===== config.mk =====
export PLATFORM = asap7
export DESIGN_NAME = scanline_tile_sequencer_flat
export DESIGN_NICKNAME = d
export VERILOG_FILES = /design/src/rtl/scanline_tile_sequencer_if.sv /design/src/rtl/scanline_tile_sequencer.sv /design/src/flat_wrapper.sv
export SDC_FILE = /design/constraint.sdc
export NUM_CORES = 1
export LEC_CHECK = 0
export BUFFER_PORTS_ARGS = -buffer_cell BUFx2_ASAP7_75t_R
export CAP_MARGIN = 20
export CELL_PAD_IN_SITES_DETAIL_PLACEMENT = 2
export CELL_PAD_IN_SITES_GLOBAL_PLACEMENT = 2
export CORE_MARGIN = 2
export CORE_UTILIZATION = 33
export CORNER = BC
export CTS_CLUSTER_SIZE = 24
export DETAILED_ROUTE_END_ITERATION = 6
export PLACE_DENSITY_LB_ADDON = 0.12
export SYNTH_ARGS = -nofsm -noshare
export SYNTH_HDL_FRONTEND = slang
export SYNTH_SLANG_ARGS = --single-unit

===== constraint.sdc =====
# times in ps, capacitances in fF
create_clock -name clk -period 195 [get_ports clk]
set_input_delay 9.75 -clock clk [delete_from_list [all_inputs] [get_ports clk]]
set_output_delay 9.75 -clock clk [all_outputs]
set_load 3 [all_outputs]

===== src/rtl/scanline_tile_sequencer_if.sv =====
// Handshake bundle between the scanline tile sequencer, the load-section
// fetch FSM, the 8-pixel renderer and the frame/line timing source.
interface scanline_tile_sequencer_if;
    logic       frame_start;
    logic       line_start;
    logic [8:0] line_row;
    logic [7:0] ppu_ctrl2;
    logic       fetch_req;
    logic [4:0] fetch_tile;
    logic [8:0] fetch_row;
    logic       fetch_done;
    logic       render_start;
    logic [8:0] render_row;
    logic [8:0] render_col;
    logic       render_busy;
    logic       sprite_0_hit_in;
    logic       sprite_1_hit_in;
    logic       busy;
    logic       line_done;
    logic       sprite_0_flag;
    logic       sprite_1_flag;

    modport master (
        input  frame_start, line_start, line_row, ppu_ctrl2, fetch_done,
               render_busy, sprite_0_hit_in, sprite_1_hit_in,
        output fetch_req, fetch_tile, fetch_row, render_start, render_row,
               render_col, busy, line_done, sprite_0_flag, sprite_1_flag
    );

    modport slave (
        output frame_start, line_start, line_row, ppu_ctrl2, fetch_done,
               render_busy, sprite_0_hit_in, sprite_1_hit_in,
        input  fetch_req, fetch_tile, fetch_row, render_start, render_row,
               render_col, busy, line_done, sprite_0_flag, sprite_1_flag
    );
endinterface


===== src/rtl/scanline_tile_sequencer.sv =====
// Walks one scanline as a series of tile fetch + render handshakes and keeps
// sticky per-frame sprite hit flags.
//
// state       | meaning
// ------------+------------------------------------------------------------
// IDLE        | waiting for an in-range line_start
// FETCH_REQ   | issue fetch_req for the current tile
// FETCH_WAIT  | wait for fetch_done from the load section
// START       | issue render_start with row/column
// WAIT_HI     | wait for the renderer to raise busy (start-to-busy latency)
// WAIT_LO     | renderer running; collect sprite hits until busy drops
// NEXT        | advance tile or finish the line
// DONE        | pulse line_done, drop busy
module scanline_tile_sequencer #(
    parameter int TILES_PER_LINE = 32,
    parameter int TILE_W         = 8,
    parameter int MAX_ROW        = 239
) (
    input logic                        clk,
    input logic                        rst,
    scanline_tile_sequencer_if.master  sif
);

    typedef enum logic [2:0] {
        S_IDLE,
        S_FETCH_REQ,
        S_FETCH_WAIT,
        S_START,
        S_WAIT_HI,
        S_WAIT_LO,
        S_NEXT,
        S_DONE
    } state_t;

    localparam logic [4:0] LAST_TILE = 5'(TILES_PER_LINE - 1);
    localparam logic [8:0] MAX_ROW_W = 9'(MAX_ROW);
    localparam logic [8:0] TILE_W_W  = 9'(TILE_W);

    state_t     state_q;
    logic [4:0] tile_q;
    logic [8:0] row_q;
    logic       fetch_req_q;
    logic [4:0] fetch_tile_q;
    logic [8:0] fetch_row_q;
    logic       render_start_q;
    logic [8:0] render_row_q;
    logic [8:0] render_col_q;
    logic       busy_q;
    logic       line_done_q;
    logic       sprite_0_flag_q;
    logic       sprite_1_flag_q;
    logic       hit_window;
    logic       unused_ctrl2_bits;

    assign unused_ctrl2_bits = ^{sif.ppu_ctrl2[7:5], sif.ppu_ctrl2[2:0]};

    // Hits only count while the renderer is actually drawing this tile.
    assign hit_window = (state_q == S_WAIT_LO) && sif.render_busy;

    always_ff @(posedge clk) begin
        if (!rst) begin
            state_q         <= S_IDLE;
            tile_q          <= '0;
            row_q           <= '0;
            fetch_req_q     <= 1'b0;
            fetch_tile_q    <= '0;
            fetch_row_q     <= '0;
            render_start_q  <= 1'b0;
            render_row_q    <= '0;
            render_col_q    <= '0;
            busy_q          <= 1'b0;
            line_done_q     <= 1'b0;
            sprite_0_flag_q <= 1'b0;
            sprite_1_flag_q <= 1'b0;
        end else begin
            fetch_req_q    <= 1'b0;
            render_start_q <= 1'b0;
            line_done_q    <= 1'b0;

            // A hit in the same cycle as frame_start survives the clear.
            sprite_0_flag_q <= (sprite_0_flag_q & ~sif.frame_start)
                             | (hit_window & sif.sprite_0_hit_in);
            sprite_1_flag_q <= (sprite_1_flag_q & ~sif.frame_start)
                             | (hit_window & sif.sprite_1_hit_in);

            case (state_q)
                S_IDLE: begin
                    if (sif.line_start && (sif.line_row <= MAX_ROW_W)) begin
                        row_q  <= sif.line_row;
                        tile_q <= '0;
                        busy_q <= 1'b1;
                        state_q <= (sif.ppu_ctrl2[4:3] == 2'b00) ? S_DONE
                                                                 : S_FETCH_REQ;
                    end
                end
                S_FETCH_REQ: begin
                    fetch_req_q  <= 1'b1;
                    fetch_tile_q <= tile_q;
                    fetch_row_q  <= row_q;
                    state_q      <= S_FETCH_WAIT;
                end
                S_FETCH_WAIT: begin
                    if (sif.fetch_done) begin
                        state_q <= S_START;
                    end
                end
                S_START: begin
                    render_start_q <= 1'b1;
                    render_row_q   <= row_q;
                    render_col_q   <= 9'(tile_q) * TILE_W_W;
                    state_q        <= S_WAIT_HI;
                end
                S_WAIT_HI: begin
                    if (sif.render_busy) begin
                        state_q <= S_WAIT_LO;
                    end
                end
                S_WAIT_LO: begin
                    if (!sif.render_busy) begin
                        state_q <= S_NEXT;
                    end
                end
                S_NEXT: begin
                    if (tile_q == LAST_TILE) begin
                        state_q <= S_DONE;
                    end else begin
                        tile_q  <= tile_q + 5'd1;
                        state_q <= S_FETCH_REQ;
                    end
                end
                S_DONE: begin
                    line_done_q <= 1'b1;
                    busy_q      <= 1'b0;
                    state_q     <= S_IDLE;
                end
                default: state_q <= S_IDLE;
            endcase
        end
    end

    assign sif.fetch_req     = fetch_req_q;
    assign sif.fetch_tile    = fetch_tile_q;
    assign sif.fetch_row     = fetch_row_q;
    assign sif.render_start  = render_start_q;
    assign sif.render_row    = render_row_q;
    assign sif.render_col    = render_col_q;
    assign sif.busy          = busy_q;
    assign sif.line_done     = line_done_q;
    assign sif.sprite_0_flag = sprite_0_flag_q;
    assign sif.sprite_1_flag = sprite_1_flag_q;

endmodule


===== src/flat_wrapper.sv =====
// flat-port wrapper written by rule: the top's interface ports become plain ports
module scanline_tile_sequencer_flat 
#(
    parameter int TILES_PER_LINE = 32,
    parameter int TILE_W         = 8,
    parameter int MAX_ROW        = 239
)
  (clk, rst, sif_frame_start, sif_line_start, sif_line_row, sif_ppu_ctrl2, sif_fetch_done, sif_render_busy, sif_sprite_0_hit_in, sif_sprite_1_hit_in, sif_fetch_req, sif_fetch_tile, sif_fetch_row, sif_render_start, sif_render_row, sif_render_col, sif_busy, sif_line_done, sif_sprite_0_flag, sif_sprite_1_flag);
  scanline_tile_sequencer_if sif_i ();
  input logic clk;
  input logic rst;
  input wire logic [$bits(sif_i.frame_start)-1:0] sif_frame_start;
  input wire logic [$bits(sif_i.line_start)-1:0] sif_line_start;
  input wire logic [$bits(sif_i.line_row)-1:0] sif_line_row;
  input wire logic [$bits(sif_i.ppu_ctrl2)-1:0] sif_ppu_ctrl2;
  input wire logic [$bits(sif_i.fetch_done)-1:0] sif_fetch_done;
  input wire logic [$bits(sif_i.render_busy)-1:0] sif_render_busy;
  input wire logic [$bits(sif_i.sprite_0_hit_in)-1:0] sif_sprite_0_hit_in;
  input wire logic [$bits(sif_i.sprite_1_hit_in)-1:0] sif_sprite_1_hit_in;
  output wire logic [$bits(sif_i.fetch_req)-1:0] sif_fetch_req;
  output wire logic [$bits(sif_i.fetch_tile)-1:0] sif_fetch_tile;
  output wire logic [$bits(sif_i.fetch_row)-1:0] sif_fetch_row;
  output wire logic [$bits(sif_i.render_start)-1:0] sif_render_start;
  output wire logic [$bits(sif_i.render_row)-1:0] sif_render_row;
  output wire logic [$bits(sif_i.render_col)-1:0] sif_render_col;
  output wire logic [$bits(sif_i.busy)-1:0] sif_busy;
  output wire logic [$bits(sif_i.line_done)-1:0] sif_line_done;
  output wire logic [$bits(sif_i.sprite_0_flag)-1:0] sif_sprite_0_flag;
  output wire logic [$bits(sif_i.sprite_1_flag)-1:0] sif_sprite_1_flag;
  assign sif_i.frame_start = sif_frame_start;
  assign sif_i.line_start = sif_line_start;
  assign sif_i.line_row = sif_line_row;
  assign sif_i.ppu_ctrl2 = sif_ppu_ctrl2;
  assign sif_i.fetch_done = sif_fetch_done;
  assign sif_i.render_busy = sif_render_busy;
  assign sif_i.sprite_0_hit_in = sif_sprite_0_hit_in;
  assign sif_i.sprite_1_hit_in = sif_sprite_1_hit_in;
  assign sif_fetch_req = sif_i.fetch_req;
  assign sif_fetch_tile = sif_i.fetch_tile;
  assign sif_fetch_row = sif_i.fetch_row;
  assign sif_render_start = sif_i.render_start;
  assign sif_render_row = sif_i.render_row;
  assign sif_render_col = sif_i.render_col;
  assign sif_busy = sif_i.busy;
  assign sif_line_done = sif_i.line_done;
  assign sif_sprite_0_flag = sif_i.sprite_0_flag;
  assign sif_sprite_1_flag = sif_i.sprite_1_flag;
  scanline_tile_sequencer #(.TILES_PER_LINE(TILES_PER_LINE), .TILE_W(TILE_W), .MAX_ROW(MAX_ROW)) u_core (.clk(clk), .rst(rst), .sif(sif_i));
endmodule

Word-level counts from Yosys, hierarchy flattened
Cells that the tools add are included.

word-level totals
  register bits after elaboration = 51
  latch bits = 0
  bits in writable memories = 0
  memory bits (read-only) = 0
  input port bits = 25
  memories kept = 0

operators by class
  add/subtract/negate cells = 1
  multiply operators = 0
  divide/modulo/power cells = 0
  order comparisons = 1
  equality and inequality tests = 13
  shift operators = 0
  muxes and demuxes = 15
  bitwise operators = 7
  reduce and logical (&&, ||, !) cells = 10

operator list
  cell                 number
  $pmux 3 s8           1
  $mux 3               6
  $eq 3x3->1 const B   4
  $mux 5               2
  $pmux 5 s2           1
  $le 9x8->1 const B   1
  $ne 2x2->1 const B   4
  $eq 3x2->1 const B   2
  $add 5x1->5 const B  1
  $eq 5x5->1 const B   1
  $and 1x1->1          4
  $mux 1               4
  $reduce_and 2->1     2
  $reduce_and 4->1     1
  $reduce_bool 2->1    2
  $eq 3x1->1 const B   1
  $logic_not 3->1      1
  $reduce_and 3->1     1
  $logic_and 1x1->1    2
  $logic_not 2->1      1
  $ne 2x1->1 const B   1
  $or 1x1->1           2
  $pmux 1 s2           1
  $not 1->1            1

Logic depth before layout (Yosys ltp)
Gate-level depths: netlist of the first run.

  depth after elaboration = 4
  mapped depth = 6

Worst setup path before layout of the first run
No wires, ideal clock.

  path kind = register to register
  from = register u_core.state_q[1]
  to = register u_core.state_q[1]
  setup time = 10.1 ps
  data arrival time = 167.5 ps
  required time = 184.9 ps
  setup slack = 17.4 ps
  cell stages (with the launch flop) = 6
  buffers on the path = 0
  path through = DFFHQNx1 > INVx1 > OR3x1 > OA211x2 > AO21x1 > OA211x2

between the ends
  word-level cells in the longest chain between the ends = 3
  elaborated cells between the ends (all ways) = 14

RTL lines
  what                                                RTL line                       text
  start, declared                                     scanline_tile_sequencer.sv:39  state_t state_q;
  start signal, assigned                              scanline_tile_sequencer.sv:92  state_q <= (sif.ppu_ctrl2[4:3] == 2'b00) ? S_DONE
  $eq 3x3->1 (tied with other cells)                  scanline_tile_sequencer.sv:86  case (state_q)
  $ne 2x2->1 (no line) or $ne 2x1->1 (tied branches)  n/a
  $reduce_and 4->1 (no line)                          n/a

Parallel ways exist; a longest one is shown, timed or not.
A chain may end at the register's enable or synchronous reset.

Worst setup path after layout of the first run
  from = register u_core.state_q[0]
  to = register u_core.tile_q[4]

between the ends
  word-level cells in the longest chain between the ends = 3
  elaborated cells between the ends (all ways) = 7

RTL lines
  what                                           RTL line                        text
  $eq 3x3->1 or $logic_not 3->1 (tied branches)  scanline_tile_sequencer.sv:86
  $ne 2x2->1 (no line) (tied with other cells)   n/a
  $reduce_and 3->1 (no line)                     n/a
  end signal, assigned                           scanline_tile_sequencer.sv:127  tile_q <= tile_q + 5'd1;
  end, declared                                  scanline_tile_sequencer.sv:40   logic [4:0] tile_q;

Parallel ways exist; a longest one is shown, timed or not.

==> flow_summary.yaml, run 1 <==
outcome:
  outcome: "complete, no violations"
clock_tree:
  postCtsSetupBuffers: 0
  cts_buffer_depth: 2
  clk_pin_slew_ps: 33
  htree_levels: 2
  clock_latency_ps: 42
  ctsResizeCount: 0
  ctsHoldBuffers: 22
  cts.sinks: 51
  cts-root-buf: "BUFx2"
  cts_tree: "built"
  cts_buffers: 5
detailed_routing:
  final_antenna_net_count: 0
  via_per_inst: 5.980
  dr.pass1.iters: 3
  routed_wl_um: 748
  detail_route.iter0.violations: 93
  avgRoutedWirePerCell_um: 1.856
  via_count: 2410
  drc_errors: 0
floorplan:
  die_area_um2: 192.3
  start_util_pct: 34.79
  die-height_um: 13.87
  core-area_um2: 92.36
  ios: 63
  die_w_um: 13.87
  num_rows: 35
sta:
  fin_worst_skew_ps: 4.166
  period_share_pct: 94.36
  fin_ws_ps: 10.99
  setup_viol: 0
  rsz0062_at_grt: "false"
  fmax_mhz: 5434
  slew_headroom_pct: 58.91
  setup_total_negative_slack_ps: 0
  maxSlewViolCount: 0
  hold_viol: 0
  period_minus_slack_ps: 184.0
  fin_hold_ws_ps: 6.629
  max_slew.worst_pin.slew_ps: 131.5
worst_setup_path:
  end_kind: "flip-flop"
  critPathKind: "flip-flop to flip-flop"
  worstPathArrival_ps: 218
  cp-start-kind: "flip-flop"
  cp.required_ps: 229
  r2r_start: "u_core.state_q[0]$_SDFFE_PN0P_"
  reg2reg_setup_slack_ps: 11
  cp_max_fo: 7
  reg2reg_to: "u_core.tile_q[4]$_SDFFE_PN0P_"
  reg2reg_depth: 5
pwr:
  p_leak_nw: 25.26
  power.switching_mw: 0.5426
  vdd_drop_max_mv: 6.894
  power_density_nw_per_um2: 37410
  seq_power_share_pct: 41.8
  internal_power_mw: 0.9392
  clkPwrFrac_pct: 11.5
  p_comb_share_pct: 46.7
  switching_share_pct: 36.62
synth:
  syn_area_um2: 32.13
  ys_ff_latch: 51
  syn_inst: 258
  yosysSeqAreaShare_pct: 46.28
  avgSynthCellArea_um2: 0.1246
  ys_warn_count: 1
  yosysUniqueCellTypes: 25
final_layout:
  multi_input_area_um2: 13.37
  antenna_cells: 0
  regArea_um2: 14.87
  post_route_cells_drive_above_1_share_pct: 43.54
  nFillCells: 625
  nNetsFinal: 358
  synthToLayoutAreaGrowth_pct: 23.28
  fin_cells: 403
job:
  cap_violations: 0
grt:
  globalRouteOverflowTotal: 0
  grt_usage_pct: 4.826
  first_global_vias: 2439
  grt_first_pass_wirelength_um: 1217
  grt_max_degree: 51
worst_hold_path:
  hold_end: "u_core.sif.sprite_0_flag$_SDFF_PN0_"
  hold_path_class: "input pin to flip-flop"
  hold_start: "sif_frame_start"
  hold_path_depth: 5
placed_design:
  place.gp.congestion: 0.5254
  placedCellCount: 374
  place_hpwl_um: 542.8
  portBuffers: 52
  place_ws_ps: 13.46
## stage by stage
| step | instance area [um^2] | util, % | power, mW |
|---|---|---|---|
| finish | 39.61 | 42.89 | 1.482 |
| global route | 39.61 | 42.89 | 1.543 |
| CTS | 39.61 | 42.89 | 1.498 |
| detailed placement | 37.50 | 40.60 | 1.329 |
| global placement | 37.50 | 40.60 | 1.325 |
| floorplan | 32.27 | - | 1.179 |
## cell families after synthesis
| logic type | synth area share (%) |
|---|---|
| xor gates and xnor gates | 0.5445 |
| other | 0.1361 |
| buffers and inverters | 11.98 |
| and+or+nand+nor | 14.16 |
| AOI/OAI and AO/OA | 26.91 |
| DFF | 46.28 |
## cell usage after synthesis
library cell	n	area (um^2)
OR3x1	3	0.2624
AOI22x1	1	0.1458
AND2x2	8	0.6998
AO21x1	31	2.712
BUFx6f	1	0.1458
OR4x1	1	0.1021
NOR3x1	1	0.1604
DFFHQNx1	51	14.87
OA21x2	6	0.6124
OR2x2	1	0.08748
OA211x2	38	4.432
AO22x1	3	0.3937
OAI21x1	1	0.1166
TIELOx1	1	0.04374
NOR2x1	3	0.2624
NAND2x1	20	1.750
AOI21x1	2	0.2333
BUFx3	1	0.08748
OR5x1	1	0.1166
AND3x1	8	0.6998
BUFx2	17	1.239
INVx2	1	0.05832
INVx1	53	2.318
AND4x1	4	0.4082
XNOR2x1	1	0.1750
## flip-flops by register name (all words and copies together), names as in the netlist
name	count
u_core.sif.render_col	5
u_core.sif.render_start	1
u_core.sif.fetch_tile	5
u_core.tile_q	5
u_core.sif.busy	1
u_core.sif.fetch_row	9
u_core.sif.line_done	1
u_core.sif.fetch_req	1
u_core.sif.sprite_1_flag	1
u_core.row_q	9
u_core.sif.render_row	9
u_core.state_q	3
u_core.sif.sprite_0_flag	1
## final cells by class
class | count | share of cell area (%)
repair buffers | 84 | 15.83
flip-flops and latches | 51 | 37.54
inverters | 54 | 5.999
clock buffers | 6 | 1.104
clock inverters | 1 | 0.1840
tie cells | 4 | 0.4417
well taps | 70 | 5.153
multi-input cells | 133 | 33.75
## critical path, stage by stage, from the launching register on
cell and delay (ps):
DFFHQNx1 57, BUFx3 22, AND3x1 33, AND4x1 28, AND3x1 19, OA21x2 15
## layout by cell type, fill, tap and decap left out, types with 2 or more instances in the layout
cell,count
AO21x1,31
BUFx2,80
TIELOx1,4
OR3x1,3
DFFHQNx1,51
AOI21x1,2
BUFx3,10
OA21x2,6
AND4x1,4
AO22x1,3
NOR2x1,3
AND3x1,8
INVx1,53
AND2x2,8
NAND2x1,20
OA211x2,38
## worst max path at each step
stage,start,to,depth (start not counted)
6_report,u_core.state_q[0]$_SDFFE_PN0P_,u_core.tile_q[4]$_SDFFE_PN0P_,5
5_1_grt,u_core.state_q[0]$_SDFFE_PN0P_,u_core.tile_q[4]$_SDFFE_PN0P_,5
4_1_cts,u_core.state_q[0]$_SDFFE_PN0P_,u_core.tile_q[4]$_SDFFE_PN0P_,5
3_5_place_dp,u_core.state_q[0]$_SDFFE_PN0P_,u_core.tile_q[4]$_SDFFE_PN0P_,5
3_3_place_gp,u_core.state_q[0]$_SDFFE_PN0P_,u_core.tile_q[4]$_SDFFE_PN0P_,5
2_1_floorplan,u_core.state_q[1]$_SDFFE_PN0P_,u_core.state_q[1]$_SDFFE_PN0P_,5
## metal layers
layer / up-vias / global-route usage (%) / share of wire, % / wire, um
M1: 992 / - / - / -
M2: 1301 / 10.40 / 44 / 326
M3: 86 / 9.075 / 44 / 329
M4: 31 / 2.803 / 8.7 / 65
M5: 0 / 1.392 / 3.5 / 26
M6: 0 / 0 / 0 / 0
M7: - / 0 / 0 / 0
## power groups by stage
stage          Sequential [mW]  Clock [mW]  Combinational, mW
4_1_cts                  0.621       0.174              0.702
3_3_place_gp             0.637           0              0.688
3_5_place_dp             0.638           0              0.691
5_1_grt                  0.626       0.183              0.734
2_1_floorplan            0.633           0              0.546
6_report                 0.620       0.170              0.691
No activity file was read; power rests on OpenSTA's default activity.
==> inputs of run 2 (changes only) <==
Settings changed: CORE_UTILIZATION 33 to 34, CTS_BUF_LIST set to BUFx8_ASAP7_75t_R, SETUP_SLACK_MARGIN set to 5.0.
==> run 2 against run 1 <==
Compared with the run above: die area shrank 2.1%; count of clock-buffer cells in the layout unchanged; hold slack got worse by 3.8 ps; setup slack improved by 4.1 ps; critical path depth is the same; combinational power shrank 0.6%; core utilization up 0.29 points; clock power up 69%; sequential cell count unchanged; critical path type unchanged; largest power group unchanged; highest routed layer unchanged.
==> flow_summary.yaml, run 2 (synthesis gave the netlist of run 1 again) <==
clock_tree:
  cts_buffer_depth: 2
  postCtsSetupBuffers: 0
  ctsResizeCount: 0
  cts-root-buf: "BUFx8"
  clock_latency_ps: 37
  htree_levels: 2
  cts_tree: "built"
  cts_buffers: 5
  cts.sinks: 51
  clk_pin_slew_ps: 15
worst_setup_path:
  r2r_start: "u_core.state_q[0]$_SDFFE_PN0P_"
  crit_path_end: "u_core.tile_q[4]$_SDFFE_PN0P_"
  path_common_cell: "AND3x1"
  reg2reg_depth: 5
  reg2reg_to: "u_core.tile_q[4]$_SDFFE_PN0P_"
  crit_slowest_cell: "DFFHQNx1"
  max_stage_delay_ps: 54
  end_kind: "flip-flop"
  reg2reg_setup_slack_ps: 15
  cp-start-kind: "flip-flop"
  worstPathArrival_ps: 211
  cp.required_ps: 226
  cp_max_fo: 7
  cp-startpoint: "u_core.state_q[0]$_SDFFE_PN0P_"
  crit_chain: "BUFx3 > AND3x1 > AND4x1 > AND3x1 > OA21x2"
  critPathKind: "flip-flop to flip-flop"
detailed_routing:
  via_per_inst: 5.949
  final_antenna_net_count: 0
  dr.pass1.iters: 4
  via_count: 2326
  detail_route.iter0.violations: 98
  routed_wl_um: 742
  avgRoutedWirePerCell_um: 1.898
  drc_errors: 0
floorplan:
  die_area_um2: 188.3
  ios: 63
  die_w_um: 13.72
  start_util_pct: 35.18
  num_rows: 35
  core-area_um2: 91.34
  die-height_um: 13.72
final_layout:
  nNetsFinal: 345
  regArea_um2: 14.87
  post_route_cells_drive_above_1_share_pct: 41.43
  final_cell_mix: "BUFx2 (62), INVx1 (53), DFFHQNx1 (51)"
  synthToLayoutAreaGrowth_pct: 22.73
  finalCoreUtilization_pct: 43.18
  nFillCells: 597
  final_common_cell: "BUFx2"
  multi_input_area_um2: 13.37
  antenna_cells: 0
sta:
  period_share_pct: 92.29
  rsz0062_at_grt: "false"
  setup_viol: 0
  maxSlewViolCount: 0
  fmax_mhz: 5557
  slew_headroom_pct: 64.90
  period_minus_slack_ps: 180.0
  setup_total_negative_slack_ps: 0
  hold_viol: 0
  max_slew.worst_pin.slew_ps: 112.3
  fin_worst_skew_ps: 1.978
job:
  cap_violations: 0
grt:
  grt_max_degree: 51
  first_global_vias: 2327
  grt_usage_pct: 4.793
  grt_first_pass_wirelength_um: 1185
  globalRouteOverflowTotal: 0
pwr:
  p_leak_nw: 25.47
  power_density_nw_per_um2: 40490
  vdd_drop_max_mv: 7.323
placed_design:
  place_hpwl_um: 541.6
  place.gp.congestion: 0.5257
  portBuffers: 52
worst_hold_path:
  hold_path_class: "input pin to flip-flop"
outcome:
  outcome: "complete, no violations"
==> run 2: cell count changes in the layout (fill, tap and decap cells not counted) <==
cell / change
BUFx2: -18
BUFx8: +6
INVx6: +1
BUFx3: -2
BUFx6f: +1
==> run 2: worst min path at each step <==
stage / from / end / slack [ps] / depth (start not counted)
finish: sif_render_busy / u_core.state_q[2]$_SDFFE_PN0P_ / 3 / 4
floorplan: sif_line_row[0] / u_core.row_q[0]$_SDFFE_PN0P_ / 21 / 1
global placement: sif_line_row[0] / u_core.row_q[0]$_SDFFE_PN0P_ / 32 / 2
global route: sif_line_row[3] / u_core.row_q[3]$_SDFFE_PN0P_ / 1 / 3
detailed placement: sif_line_row[1] / u_core.row_q[1]$_SDFFE_PN0P_ / 32 / 2
CTS: sif_frame_start / u_core.sif.sprite_1_flag$_SDFF_PN0_ / 2 / 4
==> run 2: metrics by stage <==
step	instances	area (um^2)	power, mW	worst slack (ps)	hold WS (ps)
final	391	39.44	1.597	15.04	2.876
after global routing	391	39.44	1.659	9.637	1.404
after CTS	391	39.44	1.615	15.85	1.871
after detailed placement	373	37.47	1.329	11.29	32.48
after global placement	373	37.47	1.325	11.98	32.27
after floorplan	261	32.27	1.179	17.44	20.83
==> run 2: final cells by class <==
class / count / area share [%]
tie cells: 4 / 0.4436
clock buffers: 6 / 2.662
flip-flops and latches: 51 / 37.71
multi-input cells: 133 / 33.90
clock inverters: 2 / 0.4806
repair buffers: 71 / 13.60
well taps: 70 / 5.176
inverters: 54 / 6.026
==> run 2: worst max-delay path: cells and delay by family (launching register included) <==
kind	cells	cell delay, ps
buf+inv	1	22
compound gates	1	15
simple gates	3	81
flops	1	54
==> run 2: what timing repair did <==
action | 4_1_cts | 5_1_grt
hold buffers | 10 | 0
endpoints found under the setup margin | 0 | 0
endpoints found under the hold margin | 10 | 0
==> run 2: power by group <==
group          internal [mW]  total (mW)  switching (mW)
clock                  0.147       0.288           0.141
combinational          0.327       0.687           0.360
sequential             0.567       0.622          0.0546
total                   1.04        1.60           0.555
==> run 2: per-layer routing <==
| metal | vias up | global-route usage (%) | share of wire, % | routed length (um) |
|---|---|---|---|---|
| M6 | 0 | 0 | 0 | 0 |
| M4 | 29 | 3.151 | 11 | 79 |
| M5 | 0 | 1.328 | 3.1 | 23 |
| M2 | 1233 | 9.963 | 42 | 315 |
| M3 | 98 | 9.032 | 44 | 324 |
| M7 | - | 0 | 0 | 0 |
| M1 | 966 | - | - | - |
